==> src/rtl/rx_frame_ctrl.sv <==
// Purpose: async serial receive controller. It synchronises the line, qualifies the start bit and strobes an external shift register mid-bit.
// Latency: strobe k lands at E + CLKS_PER_BIT/2 + k*CLKS_PER_BIT; outputs update on the edge that closes the CHECK cycle.
// Backpressure: none. An unread byte is overwritten on the next good frame, and overrun_error flags the loss.
module rx_frame_ctrl #(
    parameter int CLKS_PER_BIT = 10,
    parameter int DATA_BITS    = 8
) (
    input  logic                 clk,
    input  logic                 n_rst,
    input  logic                 serial_in,
    input  logic [DATA_BITS:0]   sr_data,
    output logic                 sync_serial,
    output logic                 sr_shift_enable,
    input  logic                 data_read,
    output logic [DATA_BITS-1:0] rx_data,
    output logic                 data_ready,
    output logic                 framing_error,
    output logic                 overrun_error
);

    localparam int TW = $clog2(CLKS_PER_BIT);
    localparam int CW = $clog2(DATA_BITS + 2);

    localparam logic [TW-1:0] HALF_M1  = TW'(CLKS_PER_BIT / 2 - 1);
    localparam logic [TW-1:0] FULL_M1  = TW'(CLKS_PER_BIT - 1);
    // The strobe taken while bit_cnt holds this value is the final one, which samples the stop bit.
    localparam logic [CW-1:0] LAST_IDX = CW'(DATA_BITS);

    localparam logic [1:0] S_IDLE      = 2'd0;
    localparam logic [1:0] S_START_CHK = 2'd1;
    localparam logic [1:0] S_RECEIVE   = 2'd2;
    localparam logic [1:0] S_CHECK     = 2'd3;

    logic                 r_sync1;
    logic                 r_sync2;
    logic                 r_prev;
    logic [1:0]           r_state;
    logic [TW-1:0]        r_bit_timer;
    logic [CW-1:0]        r_bit_cnt;
    logic [DATA_BITS-1:0] r_rx_data;
    logic                 r_data_ready;
    logic                 r_framing_error;
    logic                 r_overrun_error;

    logic w_start_edge;
    logic w_strobe;
    logic w_good_check;
    logic w_bad_check;

    assign w_start_edge    = ~r_sync2 & r_prev;
    assign w_strobe        = (r_state == S_RECEIVE) && (r_bit_timer == FULL_M1);
    assign w_good_check    = (r_state == S_CHECK) &&  sr_data[DATA_BITS];
    assign w_bad_check     = (r_state == S_CHECK) && !sr_data[DATA_BITS];

    assign sync_serial     = r_sync2;
    assign sr_shift_enable = w_strobe;
    assign rx_data         = r_rx_data;
    assign data_ready      = r_data_ready;
    assign framing_error   = r_framing_error;
    assign overrun_error   = r_overrun_error;

    // Two-flop synchroniser plus one delayed copy for falling-edge detection; idles high like the line.
    always_ff @(posedge clk or negedge n_rst) begin
        if (!n_rst) begin
            r_sync1 <= 1'b1;
            r_sync2 <= 1'b1;
            r_prev  <= 1'b1;
        end else begin
            r_sync1 <= serial_in;
            r_sync2 <= r_sync1;
            r_prev  <= r_sync2;
        end
    end

    // Frame sequencer: qualify the start bit at its midpoint, then time DATA_BITS+1 mid-bit strobes.
    always_ff @(posedge clk or negedge n_rst) begin
        if (!n_rst) begin
            r_state     <= S_IDLE;
            r_bit_timer <= '0;
            r_bit_cnt   <= '0;
        end else begin
            case (r_state)
                S_IDLE: begin
                    if (w_start_edge) begin
                        r_state     <= S_START_CHK;
                        r_bit_timer <= '0;
                    end
                end
                S_START_CHK: begin
                    if (r_bit_timer == HALF_M1) begin
                        r_bit_timer <= '0;
                        r_bit_cnt   <= '0;
                        // A line that is high again at mid-start-bit was a glitch.
                        r_state     <= r_sync2 ? S_IDLE : S_RECEIVE;
                    end else begin
                        r_bit_timer <= r_bit_timer + 1'b1;
                    end
                end
                S_RECEIVE: begin
                    if (r_bit_timer == FULL_M1) begin
                        r_bit_timer <= '0;
                        r_bit_cnt   <= r_bit_cnt + 1'b1;
                        if (r_bit_cnt == LAST_IDX) begin
                            r_state <= S_CHECK;
                        end
                    end else begin
                        r_bit_timer <= r_bit_timer + 1'b1;
                    end
                end
                S_CHECK: begin
                    // A start edge seen here is dropped; detection resumes from IDLE.
                    r_state <= S_IDLE;
                end
                default: begin
                    r_state <= S_IDLE;
                end
            endcase
        end
    end

    // Result registers: a good frame loads the byte and beats a same-cycle read; a bad stop bit only flags the error.
    always_ff @(posedge clk or negedge n_rst) begin
        if (!n_rst) begin
            r_rx_data       <= '0;
            r_data_ready    <= 1'b0;
            r_framing_error <= 1'b0;
            r_overrun_error <= 1'b0;
        end else begin
            if (w_good_check) begin
                r_rx_data       <= sr_data[DATA_BITS-1:0];
                r_data_ready    <= 1'b1;
                r_framing_error <= 1'b0;
                if (r_data_ready && !data_read) begin
                    r_overrun_error <= 1'b1;
                end
            end else begin
                if (w_bad_check) begin
                    r_framing_error <= 1'b1;
                end
                if (data_read) begin
                    r_data_ready    <= 1'b0;
                    r_overrun_error <= 1'b0;
                end
            end
        end
    end

endmodule

==> config.mk <==
export PLATFORM = asap7
export DESIGN_NAME = rx_frame_ctrl
export DESIGN_NICKNAME = d
export VERILOG_FILES = /design/src/rtl/rx_frame_ctrl.sv
export SDC_FILE = /design/constraint.sdc
export NUM_CORES = 1
export LEC_CHECK = 0
export ABC_AREA = 1
export CAP_MARGIN = 20
export CORE_MARGIN = 1
export CORE_UTILIZATION = 40
export CORNER = TC
export CTS_BUF_LIST = BUFx16f_ASAP7_75t_R
export DETAILED_ROUTE_END_ITERATION = 8
export DONT_BUFFER_PORTS = 1
export GPL_TIMING_DRIVEN = 0
export PLACE_DENSITY_LB_ADDON = 0.12
export SLEW_MARGIN = 20
export SYNTH_ARGS = -nofsm -noshare
export SYNTH_HDL_FRONTEND = slang
export SYNTH_SLANG_ARGS = --single-unit
export TNS_END_PERCENT = 100
==> constraint.sdc <==
# times in ps, capacitances in fF
create_clock -name clk -period 620 [get_ports clk]
set_input_delay 155 -clock clk [delete_from_list [all_inputs] [get_ports clk]]
set_output_delay 155 -clock clk [all_outputs]
set_load 3 [all_outputs]
==> asap7_excerpts/config.mk <==
# Some lines of asap7/config.mk
# A value set with ?= is a default, which the design's own settings replace.
export DONT_USE_CELLS          = *x1p*_ASAP7* *xp*_ASAP7*
export DONT_USE_CELLS          += SDF* ICG*
export IO_PLACER_H             ?= M4
export IO_PLACER_V             ?= M5
export PLACE_DENSITY ?= 0.60
export MIN_ROUTING_LAYER       ?= M2
export MIN_CLK_ROUTING_LAYER   ?= M4
export MAX_ROUTING_LAYER       ?= M7
==> asap7_excerpts/tech.lef <==
# Some lines of asap7/lef/asap7_tech_1x_201209.lef
LAYER M2
  TYPE ROUTING ;
  DIRECTION HORIZONTAL ;
  WIDTH 0.018 ;
  PITCH 0.045 0.036 ;
END M2
LAYER M3
  TYPE ROUTING ;
  DIRECTION VERTICAL ;
  PITCH 0.036 ;
  WIDTH 0.018 ;
END M3
LAYER M4
  TYPE ROUTING ;
  DIRECTION HORIZONTAL ;
  PITCH 0.048 ;
  WIDTH 0.024 ;
END M4
LAYER M5
  TYPE ROUTING ;
  DIRECTION VERTICAL ;
  PITCH 0.048 ;
  WIDTH 0.024 ;
END M5
LAYER M6
  TYPE ROUTING ;
  DIRECTION HORIZONTAL ;
  PITCH 0.064 ;
  WIDTH 0.032 ;
END M6
LAYER M7
  TYPE ROUTING ;
  DIRECTION VERTICAL ;
  PITCH 0.064 ;
  WIDTH 0.032 ;
  TYPE ROUTING ;
  DIRECTION VERTICAL ;
END M7
# Some lines of asap7/lef/asap7sc7p5t_28_R_1x_220121a.lef
SITE asap7sc7p5t
  CLASS CORE ;
  SIZE 0.054 BY 0.270 ;
END asap7sc7p5t
==> asap7_excerpts/setRC.tcl <==
# Some lines of asap7/setRC.tcl
# Resistance in kohm and capacitance in fF, per um of wire. Final timing uses extracted values instead.
set_layer_rc -layer M2 -resistance 4.62311E-02 -capacitance 1.84542E-01
set_layer_rc -layer M3 -resistance 3.63251E-02 -capacitance 1.53955E-01
set_layer_rc -layer M4 -resistance 2.03083E-02 -capacitance 1.89434E-01
set_layer_rc -layer M5 -resistance 1.93005E-02 -capacitance 1.71593E-01
set_layer_rc -layer M6 -resistance 1.18619E-02 -capacitance 1.76146E-01
set_layer_rc -layer M7 -resistance 1.25311E-02 -capacitance 1.47030E-01
set_wire_rc -signal -resistance 3.23151E-02 -capacitance 1.73323E-01
set_wire_rc -clock -resistance 5.13971E-02 -capacitance 1.44549E-01
==> asap7_excerpts/cells.lib <==
/* An excerpt, not the whole library; the values are those that the flow read. It holds, for a
   selection of cell families, the type with the most total area after synthesis of the first run.
   It also covers part of the worst setup path after layout of the first run. Delay tables are given
   for some arcs of that path, cut to the rows and columns near its slews and loads. Units and
   nominal conditions, the same in each file, are given once. Other cells, attributes and tables are
   omitted. */
/* asap7/lib/NLDM/asap7sc7p5t_INVBUF_RVT_TT_nldm_220122.lib.gz */
library (asap7sc7p5t_INVBUF_RVT_TT_nldm_211120) {
  delay_model : table_lookup;
  capacitive_load_unit (1,ff);
  leakage_power_unit : "1pW";
  time_unit : "1ps";
  voltage_unit : "1V";
  nom_temperature : 25;
  nom_voltage : 0.7;
  operating_conditions (PVT_0P7V_25C) {
    process : 1;
    temperature : 25;
    voltage : 0.7;
  }
  lu_table_template (delay_template_7x7_x1) {
    variable_1 : input_net_transition;
    variable_2 : total_output_net_capacitance;
  }
  cell (INVx1_ASAP7_75t_R) {
    area : 0.04374;
    pin (Y) {
      direction : output;
      function : "!A";
      max_capacitance : 46.08;
      timing () {
        related_pin : "A";
        timing_sense : negative_unate;
        timing_type : combinational;
        cell_fall (delay_template_7x7_x1) {
          index_1 ("20, 40, 80");
          index_2 ("1.44, 2.88, 5.76");
          values ( \
            "13.3743, 18.4017, 27.697", \
            "17.8226, 24.5832, 35.049", \
            "23.7179, 33.1966, 47.1425" \
          );
        }
      }
    }
    pin (A) {
      direction : input;
      capacitance : 0.619928;
    }
  }
  cell (INVx6_ASAP7_75t_R) {
    area : 0.11664;
    pin (Y) {
      direction : output;
      function : "!A";
      max_capacitance : 368.64;
      timing () {
        related_pin : "A";
        timing_sense : negative_unate;
        timing_type : combinational;
        cell_fall (delay_template_7x7_x1) {
          index_1 ("40, 80, 160");
          index_2 ("5.76, 11.52");
          values ( \
            "14.5077, 20.0682", \
            "19.0219, 26.751", \
            "24.7589, 35.352" \
          );
        }
      }
    }
    pin (A) {
      direction : input;
      capacitance : 3.48244;
    }
  }
}
/* asap7/lib/NLDM/asap7sc7p5t_OA_RVT_TT_nldm_211120.lib.gz */
library (asap7sc7p5t_OA_RVT_TT_nldm_211120) {
  cell (OAI21x1_ASAP7_75t_R) {
    area : 0.11664;
    leakage_power () {
      value : 140.085;
    }
    pin (Y) {
      direction : output;
      function : "(!A1 * !A2) + (!B)";
      max_capacitance : 46.08;
    }
    pin (A1) {
      direction : input;
      capacitance : 1.1124;
    }
    pin (A2) {
      direction : input;
      capacitance : 0.952497;
    }
    pin (B) {
      direction : input;
      capacitance : 1.25069;
    }
  }
}
/* asap7/lib/NLDM/asap7sc7p5t_SEQ_RVT_TT_nldm_220123.lib */
library (asap7sc7p5t_SEQ_RVT_TT_nldm_220123) {
  lu_table_template (delay_template_7x7) {
    variable_1 : input_net_transition;
    variable_2 : total_output_net_capacitance;
  }
  cell (DFFASRHQNx1_ASAP7_75t_R) {
    area : 0.37908;
    leakage_power () {
      value : 288.555;
    }
    pin (QN) {
      direction : output;
      function : "IQN";
      max_capacitance : 46.08;
      timing () {
        related_pin : "CLK";
        timing_sense : non_unate;
        timing_type : rising_edge;
        cell_fall (delay_template_7x7) {
          index_1 ("10, 20");
          index_2 ("2.88, 5.76");
          values ( \
            "68.9454, 82.3745", \
            "72.3062, 85.7377" \
          );
        }
      }
    }
    pin (CLK) {
      direction : input;
      capacitance : 0.462899;
    }
    pin (D) {
      direction : input;
      capacitance : 0.561679;
    }
    pin (RESETN) {
      direction : input;
      capacitance : 0.73979;
    }
    pin (SETN) {
      direction : input;
      capacitance : 1.07945;
    }
    ff (IQN,IQNN) {
      clear : "!SETN";
      clocked_on : "CLK";
      next_state : "!D";
      preset : "!RESETN";
    }
  }
}
/* asap7/lib/NLDM/asap7sc7p5t_SIMPLE_RVT_TT_nldm_211120.lib.gz */
library (asap7sc7p5t_SIMPLE_RVT_TT_nldm_211120) {
  lu_table_template (delay_template_7x7_x1) {
    variable_1 : input_net_transition;
    variable_2 : total_output_net_capacitance;
  }
  cell (NAND2x1_ASAP7_75t_R) {
    area : 0.08748;
    leakage_power () {
      value : 91.2355;
    }
    pin (Y) {
      direction : output;
      function : "(!A) + (!B)";
      max_capacitance : 46.08;
    }
    pin (A) {
      direction : input;
      capacitance : 0.990183;
    }
    pin (B) {
      direction : input;
      capacitance : 0.990331;
    }
  }
  cell (NAND3x2_ASAP7_75t_R) {
    area : 0.2916;
    pin (Y) {
      direction : output;
      function : "(!A) + (!B) + (!C)";
      max_capacitance : 92.16;
      timing () {
        related_pin : "A";
        timing_sense : negative_unate;
        timing_type : combinational;
        cell_rise (delay_template_7x7_x1) {
          index_1 ("20, 40, 80");
          index_2 ("5.76, 11.52");
          values ( \
            "24.4955, 36.3726", \
            "31.6093, 43.3951", \
            "42.8769, 57.9245" \
          );
        }
      }
    }
    pin (A) {
      direction : input;
      capacitance : 2.64384;
    }
    pin (B) {
      direction : input;
      capacitance : 2.58437;
    }
    pin (C) {
      direction : input;
      capacitance : 2.38467;
    }
  }
}
Word level (Yosys, flattened, before mapping)
Cells that the tools add are included.
Widths: inputs -> output; s select.
- bits in registers: 24
- input port bits: 13
- $add $sub $neg: 2
- equal/unequal tests: 11
- muxes and demuxes: 19
- bitwise operators: 2
- reduce and logical (&&, ||, !) cells: 15
- operators with widths (cell ; count):
    $mux 4 ; 5
    $pmux 4 s3 ; 1
    $mux 2 ; 5
    $add 4x1->4 const B ; 2
    $eq 4x4->1 const B ; 2
    $pmux 2 s4 ; 1
    $pmux 4 s2 ; 1
    $mux 1 ; 6
    $ne 2x1->1 const B ; 3
    $reduce_bool 2->1 ; 3
    $eq 2x2->1 const B ; 2
    $eq 4x3->1 const B ; 1
    $logic_and 1x1->1 ; 4
    $ne 2x2->1 const B ; 2
    $reduce_and 2->1 ; 2
    $reduce_and 4->1 ; 1
    $reduce_and 3->1 ; 1
    $reduce_bool 3->1 ; 1
    $eq 2x1->1 const B ; 1
    $logic_not 1->1 ; 2
    $logic_not 2->1 ; 1
    $and 1x1->1 ; 1
    $not 1->1 ; 1

Depth between registers and ports, before layout
Gate-level depths: netlist of the first run.
- depth in word-level cells: 4
- gate-level depth with buffers: 7

Least setup slack after synthesis of the first run
OpenSTA, ideal clock, no wires.
- path kind: flip-flop to output port
- from: reg r_bit_timer[1]
- to: out sr_shift_enable
- arrival: 172.8 ps
- data required time: 465.0 ps
- slack: 292.2 ps
- stages on the path, launching flop included: 5
- path through: DFFASRHQNx1 NAND2x1 INVx1 NAND3x2 INVx6
- cells in the longest elaborated chain, start to end: 2
- ends and longest elaborated chain (item ; line ; text):
    start, declared ; 38 ; logic [TW-1:0] r_bit_timer;
    start signal, assigned ; 96 ; r_bit_timer <= r_bit_timer + 1'b1;
    start signal, assigned ; 107 ; r_bit_timer <= r_bit_timer + 1'b1;
    $eq 4x4->1 ; 51 ; assign w_strobe = (r_state == S_RECEIVE) && (r_bit_timer == FULL_M1);
    $logic_and 1x1->1 ; 51 ;
    end, declared ; 13 ; output logic sr_shift_enable,
Every way passes these cells.

Worst setup path in the final report of the first run
Ends and elaborated chain as after synthesis.

Cells and area after synthesis of the first run, for the excerpt's cell types
- cells by type (cell ; count ; area (um^2)):
    DFFASRHQNx1 ; 24 ; 9.098
    OAI21x1 ; 14 ; 1.633
    NAND2x1 ; 17 ; 1.487
    INVx1 ; 24 ; 1.050
    NAND3x2 ; 1 ; 0.292
    INVx6 ; 1 ; 0.117
    types not in the excerpt (18) ; 65 ; 6.561
    total ; 146 ; 20.237

Cell delays on the worst setup path of the routed design of the first run
With extracted wires. A load is pins plus wire; the timer also models wire resistance, so a delay can differ from the table's value at that load.
- path kind: flip-flop to output port
- clock arrival at the launching flip-flop: 36.3 ps
- arcs (cell ; pins ; edges ; input wire delay (ps) ; input slew (ps) ; load (fF) ; arc delay (ps) ; output arrival (ps)):
    DFFASRHQNx1 ; CLK->QN ; rise->fall ; 0.0 ; 10.8 ; 5.05 ; 79.0 ; 115.3
    NAND2x1 ; A->Y ; fall->rise ; 0.6 ; 54.7 ; 2.03 ; 31.9 ; 147.8
    INVx1 ; A->Y ; rise->fall ; 0.1 ; 34.3 ; 3.71 ; 25.6 ; 173.5
    NAND3x2 ; A->Y ; fall->rise ; 0.2 ; 32.6 ; 7.76 ; 32.6 ; 206.4
    INVx6 ; A->Y ; rise->fall ; 1.2 ; 49.8 ; 6.74 ; 16.4 ; 224.0
- arrival: 224.5 ps
- data required time: 465.0 ps
- slack: 240.5 ps

==> results of run 1 <==
path summary, 6_finish.rpt:
| kind | cells past startpoint | slack (ps) | startpoint | endpoint |
|---|---|---|---|---|
| max in group asynchronous | 0 | 509 | n_rst | r_sync1 |
| hold reg to reg | 1 | 46 | r_sync1 | sync_serial |
| hold / removal | 1 | 46 | r_sync1 | sync_serial |
| setup reg to reg | 6 | 383 | r_state[1] | r_state[1] |
| min in group asynchronous | 0 | 90 | n_rst | r_prev |
| setup / recovery | 4 | 241 | r_bit_timer[1] | sr_shift_enable |
metrics by stage:
stage,total power [W],area (µm²)
6_report,0.000226,23.8
5_1_grt,0.000235,23.8
4_1_cts,0.000228,23.8
3_5_place_dp,0.000176,22.8
3_3_place_gp,0.000175,22.8
2_1_floorplan,0.000167,21.2
power groups by stage:
stage                     registers, W   logic, W  clock network [W]
after floorplan              0.0000687  0.0000981                  0
after global placement       0.0000698   0.000106                  0
after detailed placement     0.0000699   0.000107                  0
after CTS                    0.0000694   0.000107          0.0000516
after global routing         0.0000700   0.000112          0.0000530
final                        0.0000691   0.000106          0.0000512
sequential cells by signal, indices dropped and copies added (netlist names):
signal and count:
data_ready 1, framing_error 1, overrun_error 1, r_bit_cnt 4, r_bit_timer 4, r_prev 1
r_state 2, r_sync1 1, rx_data 8, sync_serial 1
per-layer routing:
layer,vias to the layer above,GRT usage
M1,490,-
M2,683,0.114
M3,65,0.121
M4,16,0.0236
M5,0,0.0215
M6,0,0
M7,-,0
critical path, delay by kind of cell, from the launching register on:
kind | cells | cell delay (ps)
buffers and inverters | 2 | 42
flip-flops | 1 | 79
AND/OR/NAND/NOR | 2 | 65
cells by family after synthesis:
kind of cell / count (synthesis) / synth area share
buffers and inverters: 31 / 0.0886
AND/OR/NAND/NOR: 51 / 0.247
XOR/XNOR: 2 / 0.0159
flip-flops: 24 / 0.450
other: 1 / 0.00216
AO/OA/AOI/OAI: 37 / 0.197
synth_stat cells:
cell type and number:
OA21x2 3, AND3x1 10, BUFx2 2, AND2x2 7, NAND2x1 17, BUFx6f 1
INVx5 1, OAI22x1 2, AND4x1 1, INVx6 1, BUFx8 1, INVx1 24
NOR2x1 8, OR3x1 2, NAND3x2 1, NAND3x1 2, DFFASRHQNx1 24, NOR2x2 3
AO21x1 12, TIEHIx1 1, AOI21x1 6, XOR2x2 2, OAI21x1 14, INVx2 1
final cells by class:
class	instances	area share
Clock buffer	3	0.0405
Multi-Input combinational cell	90	0.391
Sequential cell	24	0.383
Tie cell	24	0.0441
Clock inverter	1	0.00245
Inverter	27	0.0558
Tap cell	52	0.0638
Buffer	4	0.0196
layout by cell type, fill, tap and decap left out, types with 3 or more instances in the layout:
| cell | n |
|---|---|
| AND2x2 | 7 |
| AND3x1 | 10 |
| AO21x1 | 12 |
| AOI21x1 | 6 |
| BUFx16f | 3 |
| DFFASRHQNx1 | 24 |
| INVx1 | 24 |
| NAND2x1 | 17 |
| NOR2x1 | 8 |
| NOR2x2 | 3 |
| OA21x2 | 3 |
| OAI21x1 | 14 |
| TIEHIx1 | 24 |
==> impl_metrics.yaml, run 1 <==
critical_path:
  cp-end-kind: "output port"
  cp_max_fo: 5
  critPathArrivalTime_ps: 224
  slowest_delay_ps: 79
  cp_data_required_time_ps: 465
  crit_type: "reg2out"
  crit_path_top_delay_cell: "DFFASRHQNx1"
  path_cells: "NAND2x1, INVx1, NAND3x2, INVx6"
  startpoint_type: "register"
floorplan:
  placementRows: 26
  dieArea_um2: 83.0
  die_h_um: 9.11
  core_um2: 49.7
  io_pins: 26
  die_w_um: 9.11
  start_util: 0.408
detailed_routing:
  num_vias: 1254
  wire_per_inst_um: 1.53
  finalWirelength_um: 344
  viasPerCell: 5.57
  drc: 0
  drtIter0Drc: 14
  dr_wl_m3_um: 171
  top_layer_used: "M5"
  dr.pass1.iters: 3
  ant_nets: 0
  wl_m4_um: 31
  m2_length_um: 127
pwr:
  ir_worst_vdd_mv: 1.81
  swShare: 0.419
  p_seq_frac: 0.305
  power.clock.fraction: 0.226
  comb_power_share: 0.468
  p_int_w: 0.000131
  leakage_nw: 15.6
  p_per_area_nw_per_um2: 9510
  switching_power_w: 0.0000949
clock_network:
  cts_hold_buffers: 0
  clockBufferDepth: 2
  h-tree-depth: 1
  cts_root_buf: "BUFx16f"
  path_clk_slew_ps: 13
  cts_setup_buffers: 0
  ctsResizeCount: 0
  clock_sinks: 24
  insertion_delay_ps: 38
  cts-buffers-inserted: 3
  cts_tree: "built"
synthesis:
  ys_warn_count: 1
  synth_cell_types: 24
  yosysSeqAreaShare: 0.450
  synth_area_per_cell_um2: 0.139
  synth_top_area_cell: "DFFASRHQNx1"
  postSynthCellCount: 146
  syn-cell-area_um2: 20.2
  ys_top_cells_by_area: "DFFASRHQNx1, OAI21x1, NAND2x1, AO21x1, INVx1"
  synth.top_cell.area_share: 0.450
  ys_ff_latch: 24
global_routing:
  track_usage: 0.0576
  grt_max_degree: 25
  grt_pass1_vias: 1286
  grt_pass1_wl_um: 583
  overflow: 0
layout:
  finalCoreUtilization: 0.479
  fin_cells: 225
  regArea_um2: 9.10
  multi_input_area_um2: 9.30
  syn_to_final_growth_pct: 17.5
  fillerInstances: 255
  antennaDiodeCount: 0
  fin_nets: 187
  drive_above_1_share: 0.156
placed_design:
  place_ws_ps: 279
  dp.cells: 221
  gp_congestion: 0.522
  port_buffers: 0
  place_hpwl_um: 273
timing:
  drv_slew: 0
  skew_ps: 2.88
  max-slew-margin-rel: 0.783
  rsz0062_at_grt: "no"
  tns_ps: 0
  min_period_ps: 379
  finalCritPeriodShare: 0.612
  timing.fmax_ghz: 2.64
  finalSetupViolCount: 0
  final_hold_viol_count: 0
  tightest_slew_ps: 69.5
  whs_ps: 46.3
  setup_ws_ps: 241
hold_path:
  hold_class: "reg2reg"
run:
  maxCapViolations: 0
run_status:
  status: "finished clean"
(Power assumes the default switching activity.)
==> run 2, diff against run 1 <==
--- a/config.mk
+++ b/config.mk
@@ -5,7 +5,7 @@
 export SDC_FILE = /design/constraint.sdc
 export NUM_CORES = 1
 export LEC_CHECK = 0
-export ABC_AREA = 1
+export ABC_AREA = 0
 export CAP_MARGIN = 20
 export CORE_MARGIN = 1
 export CORE_UTILIZATION = 40
==> constraint.sdc (replaced) <==
# times in ps, capacitances in fF
create_clock -name clk -period 365 [get_ports clk]
set_input_delay 91.25 -clock clk [delete_from_list [all_inputs] [get_ports clk]]
set_output_delay 91.25 -clock clk [all_outputs]
set_load 3 [all_outputs]
==> run 2 against run 1 <==
Synthesized cell count shrank 4.1%. Critical path depth is the same. Sequential cell count is the same. Final area shrank 2.1%. Final cell count shrank 3.6%. Worst hold slack lost 19 ps. Critical endpoint unchanged. Highest routed layer unchanged.
==> impl_metrics.yaml, run 2 <==
synthesis:
  syn-cell-area_um2: 19.8
  synthArstFlopShare: 1.00
  ys_top_cells_by_area: "DFFASRHQNx1, AO21x1, INVx1, AND3x1, NAND2x1"
  synth_commonest_cells: "DFFASRHQNx1, INVx1, AO21x1, AND3x1, NAND2x1"
  synth_cell_types: 31
  synth_area_per_cell_um2: 0.141
  yosysSeqAreaShare: 0.460
  postSynthCellCount: 140
  ys_ff_latch: 24
  synth_most_common_cell: "DFFASRHQNx1"
  ys_warn_count: 1
  synth.top_cell.area_share: 0.460
  synth_top_area_cell: "DFFASRHQNx1"
  synth-main-ff-cell: "DFFASRHQNx1"
timing:
  tightest_slew_ps: 75.5
  tns_ps: 0
  final_hold_viol_count: 0
  timing.fmax_ghz: 3.22
  max-slew-margin-rel: 0.764
  drv_slew: 0
  finalCritPeriodShare: 0.850
  skew_ps: 1.86
  rsz0062_at_grt: "no"
  min_period_ps: 310
  finalSetupViolCount: 0
detailed_routing:
  drc: 0
  finalWirelength_um: 346
  dr.pass1.iters: 3
  wire_per_inst_um: 1.59
  viasPerCell: 6.05
  num_vias: 1312
  drtIter0Drc: 3
  ant_nets: 0
critical_path:
  cp_data_required_time_ps: 274
  crit_start: "r_bit_timer[0]"
  startpoint_type: "register"
  reg2regPathDepth: 5
  r2r_slack_ps: 124
  r2r_start: "r_state[0]"
  crit_family: "simple AND/OR/NAND/NOR gates"
  path_cells: "BUFx6f, NOR2x1, AND3x1, AND2x2"
  rr_endpoint: "r_bit_timer[1]"
  cp-end-kind: "output port"
  cp_num_buf_inv: 1
  crit_path_top_delay_cell: "DFFASRHQNx1"
  cp_max_fo: 9
  slowest_delay_ps: 59
  crit_type: "reg2out"
  critPathArrivalTime_ps: 219
clock_network:
  cts_setup_buffers: 0
  cts_hold_buffers: 0
  ctsResizeCount: 0
  insertion_delay_ps: 37
  h-tree-depth: 1
  cts_tree: "built"
  path_clk_slew_ps: 11
  clockBufferDepth: 2
  cts_root_buf: "BUFx16f"
  clock_sinks: 24
  cts-buffers-inserted: 3
floorplan:
  io_pins: 26
  placementRows: 25
  start_util: 0.421
  die_w_um: 9.03
  core_um2: 47.0
  die_h_um: 9.03
  dieArea_um2: 81.6
layout:
  largest_register_ffs: 8
  antennaDiodeCount: 0
  finalCoreUtilization: 0.495
  fin_nets: 181
  fillerInstances: 260
  drive_above_1_share: 0.210
  final_cell_mix: "DFFASRHQNx1, TIEHIx1, INVx1"
  syn_to_final_growth_pct: 17.7
global_routing:
  overflow: 0
  grt_max_degree: 25
  grt_pass1_wl_um: 566
  grt_pass1_vias: 1205
  track_usage: 0.0553
placed_design:
  gp_congestion: 0.528
  port_buffers: 0
  place_hpwl_um: 261
pwr:
  leakage_nw: 16.1
  p_per_area_nw_per_um2: 15800
  power_w: 0.000368
  ir_worst_vdd_mv: 2.92
hold_path:
  hold_class: "in2async"
run_status:
  status: "finished clean"
run:
  maxCapViolations: 0
## run 2: area by class of cell
| cell class | instances | area (µm²) | area share |
|---|---|---|---|
| Clock buffer | 3 | 0.962 | 0.0413 |
| Tie cell | 24 | 1.05 | 0.0451 |
| Buffer | 8 | 0.919 | 0.0394 |
| Tap cell | 50 | 1.46 | 0.0626 |
| Sequential cell | 24 | 9.10 | 0.391 |
| Multi-Input combinational cell | 83 | 8.62 | 0.370 |
| Inverter | 24 | 1.11 | 0.0476 |
| Clock inverter | 1 | 0.0729 | 0.00313 |
## run 2: report_power, final
group / switching (W) / internal, W / total [W]
logic: 0.0000958 / 0.0000708 / 0.000167
clock network: 0.0000297 / 0.0000581 / 0.0000878
registers: 0.0000132 / 0.0000999 / 0.000113
total: 0.000139 / 0.000229 / 0.000368
## run 2: stage by stage
| step | instances | setup slack (ps) | hold WS, ps | area [µm²] |
|---|---|---|---|---|
| after detailed placement | 213 | 96.8 | 48.1 | 22.2 |
| after global routing | 217 | 50.4 | 25.7 | 23.3 |
| final | 217 | 54.7 | 27.1 | 23.3 |
| after floorplan | 163 | 108 | 46.6 | 20.8 |
| after global placement | 213 | 96.5 | 47.6 | 22.2 |
| after CTS | 217 | 55.3 | 26.8 | 23.3 |
## run 2: routing by layer
layer | vias up | global-route usage | share of wire | wire length (µm)
M1 | 502 | - | - | -
M3 | 76 | 0.0987 | 0.45 | 154
M5 | 0 | 0.0245 | 0.075 | 26
M4 | 21 | 0.0182 | 0.087 | 30
M6 | 0 | 0 | 0 | 0
M2 | 713 | 0.131 | 0.39 | 135
M7 | - | 0 | 0 | 0
## run 2: worst max-delay path by stage
stage	end	slack [ps]	cells after the start
after floorplan	sr_shift_enable	108	3
after global placement	sr_shift_enable	97	3
after CTS	sr_shift_enable	55	3
after detailed placement	sr_shift_enable	97	3
final	sr_shift_enable	55	4
after global routing	sr_shift_enable	50	3
## run 2: logic make-up after synthesis
family / after synthesis / share of synthesized area
AOI/OAI and AO/OA: 33 / 0.192
xor gates and xnor gates: 1 / 0.00811
buffers and inverters: 32 / 0.102
DFF: 24 / 0.460
other: 1 / 0.00221
and+or+nand+nor: 49 / 0.236
## run 2: worst reg2reg max path: stages (launching register included)
cell         delay (ps)
DFFASRHQNx1          75
BUFx2                44
NAND2x1              20
AO21x1               33
AND2x2               28
AO32x1               24
==> run 3, diff against run 2 <==
==> constraint.sdc (replaced) <==
# times in ps, capacitances in fF
create_clock -name clk -period 284 [get_ports clk]
set_input_delay 71 -clock clk [delete_from_list [all_inputs] [get_ports clk]]
set_output_delay 71 -clock clk [all_outputs]
set_load 3 [all_outputs]
==> run 3 against run 2 <==
Clock power increased by 29%. Non-clock buffer count rose by 1. Sequential share of layout area shrank 0.27 points. Power grew 30%. Critical endpoint unchanged. Via count up 2.4%. Sequential power increased by 27%. Combinational power rose by 32%. Core utilization increased by 0.34 points. Clock skew about the same. Register-to-register slack worse by 74 ps. Die area unchanged.
==> impl_metrics.yaml, run 3 (synthesized netlist as in run 2, its figures left out) <==
clock_network:
  h-tree-depth: 1
  cts_hold_buffers: 0
  insertion_delay_ps: 37
  cts_tree: "built"
  cts-buffers-inserted: 3
  cts_root_buf: "BUFx16f"
  clock_sinks: 24
  path_clk_slew_ps: 11
  clockBufferDepth: 2
floorplan:
  start_util: 0.421
  die_h_um: 9.03
  io_pins: 26
  core_um2: 47.0
  die_w_um: 9.03
  dieArea_um2: 81.6
  placementRows: 25
placed_design:
  port_buffers: 0
  place_hpwl_um: 261
  place_ws_ps: 36.1
  gp_congestion: 0.528
layout:
  syn_to_final_growth_pct: 18.5
  multi_input_area_um2: 8.69
  fin_nets: 182
  fillerInstances: 265
  drive_above_1_share: 0.226
  antennaDiodeCount: 0
  regArea_um2: 9.10
  final_cell_mix: "DFFASRHQNx1, TIEHIx1, INVx1"
  largest_register_ffs: 8
timing:
  final_hold_viol_count: 0
  rsz0062_at_grt: "no"
  setup_ws_ps: 4.75
  min_period_ps: 279
  whs_ps: 7.66
  finalCritPeriodShare: 0.983
  finalSetupViolCount: 0
  max-slew-margin-rel: 0.772
  drv_slew: 0
  skew_ps: 1.81
  tightest_slew_ps: 73.1
  timing.fmax_ghz: 3.58
  tns_ps: 0
pwr:
  p_per_area_nw_per_um2: 20400
  leakage_nw: 16.3
  ir_worst_vdd_mv: 3.77
critical_path:
  startpoint_type: "register"
  r2r_start: "r_state[0]"
  rr_endpoint: "framing_error"
  critPathArrivalTime_ps: 208
  cp_max_fo: 9
  cp_data_required_time_ps: 213
  r2r_slack_ps: 50
  reg2regPathDepth: 5
  cp-end-kind: "output port"
  crit_type: "reg2out"
hold_path:
  hold_class: "in2async"
detailed_routing:
  drc: 0
  num_vias: 1343
  wire_per_inst_um: 1.61
  ant_nets: 0
  viasPerCell: 6.16
  finalWirelength_um: 350
  drtIter0Drc: 12
  dr.pass1.iters: 2
global_routing:
  grt_max_degree: 25
  overflow: 0
  track_usage: 0.0554
  grt_pass1_vias: 1214
  grt_pass1_wl_um: 567
run:
  maxCapViolations: 0
run_status:
  status: "finished clean"
[run 3: changes by cell type in the layout (fill, tap and decap cells not counted), sizes merged]
cell / previous run / this run
BUF: 11 / 12
[run 3: how the worst max path moves through the flow]
stage / start / end / slack [ps] / cells after the start
floorplan: r_state[0] / sr_shift_enable / 47 / 3
finish: r_bit_timer[0] / sr_shift_enable / 5 / 4
global placement: r_state[0] / sr_shift_enable / 36 / 3
CTS: r_bit_timer[0] / sr_shift_enable / 0.7 / 4
global route: r_bit_timer[0] / sr_shift_enable / 0.3 / 4
detailed placement: r_state[0] / sr_shift_enable / 36 / 3
[run 3: worst max-delay path: stages (launching register included)]
cell and delay [ps]:
DFFASRHQNx1 59, BUFx6f 27, NOR2x2 16, AND3x2 37, AND2x2 29
[run 3: layer usage]
metal  GRT usage  vias to the layer above  wire length, µm
M3        0.0991                       81              153
M1             -                      504                -
M2         0.131                      737              137
M5        0.0245                        0               26
M7             0                        -                0
M6             0                        0                0
M4        0.0182                       21               32
[run 3: area by class of cell]
| class | instances | share of cell area |
|---|---|---|
| well taps | 50 | 0.0622 |
| plain buffers | 8 | 0.0392 |
| repair buffers | 1 | 0.00373 |
| clock inverters | 1 | 0.00311 |
| clock buffers | 3 | 0.0410 |
| inverters | 24 | 0.0473 |
| tie cells | 24 | 0.0448 |
| flip-flops and latches | 24 | 0.388 |
| multi-input cells | 83 | 0.371 |
[run 3: per-stage QoR]
step	cell area, µm²	power (W)	std cells	utilization
global placement	22.2	0.000359	213	0.473
CTS	23.4	0.000478	218	0.497
global route	23.4	0.000493	218	0.499
detailed placement	22.2	0.000361	213	0.473
finish	23.4	0.000477	218	0.499
floorplan	20.8	0.000341	163	-
[run 3: where the power goes]
| group | internal (W) | total [W] | leakage, nW | switching (W) |
|---|---|---|---|---|
| logic | 0.0000939 | 0.000221 | 10.8 | 0.000127 |
| registers | 0.000128 | 0.000143 | 3.89 | 0.0000147 |
| clock network | 0.0000747 | 0.000113 | 1.61 | 0.0000385 |
| total | 0.000297 | 0.000477 | 16.3 | 0.000181 |
[run 3: timing repair]
item                                    in CTS  in global routing
gates resized for setup                      1                  1
pin swaps                                    0                  0
setup buffers                                1                  0
endpoints found under the setup margin       1                  1
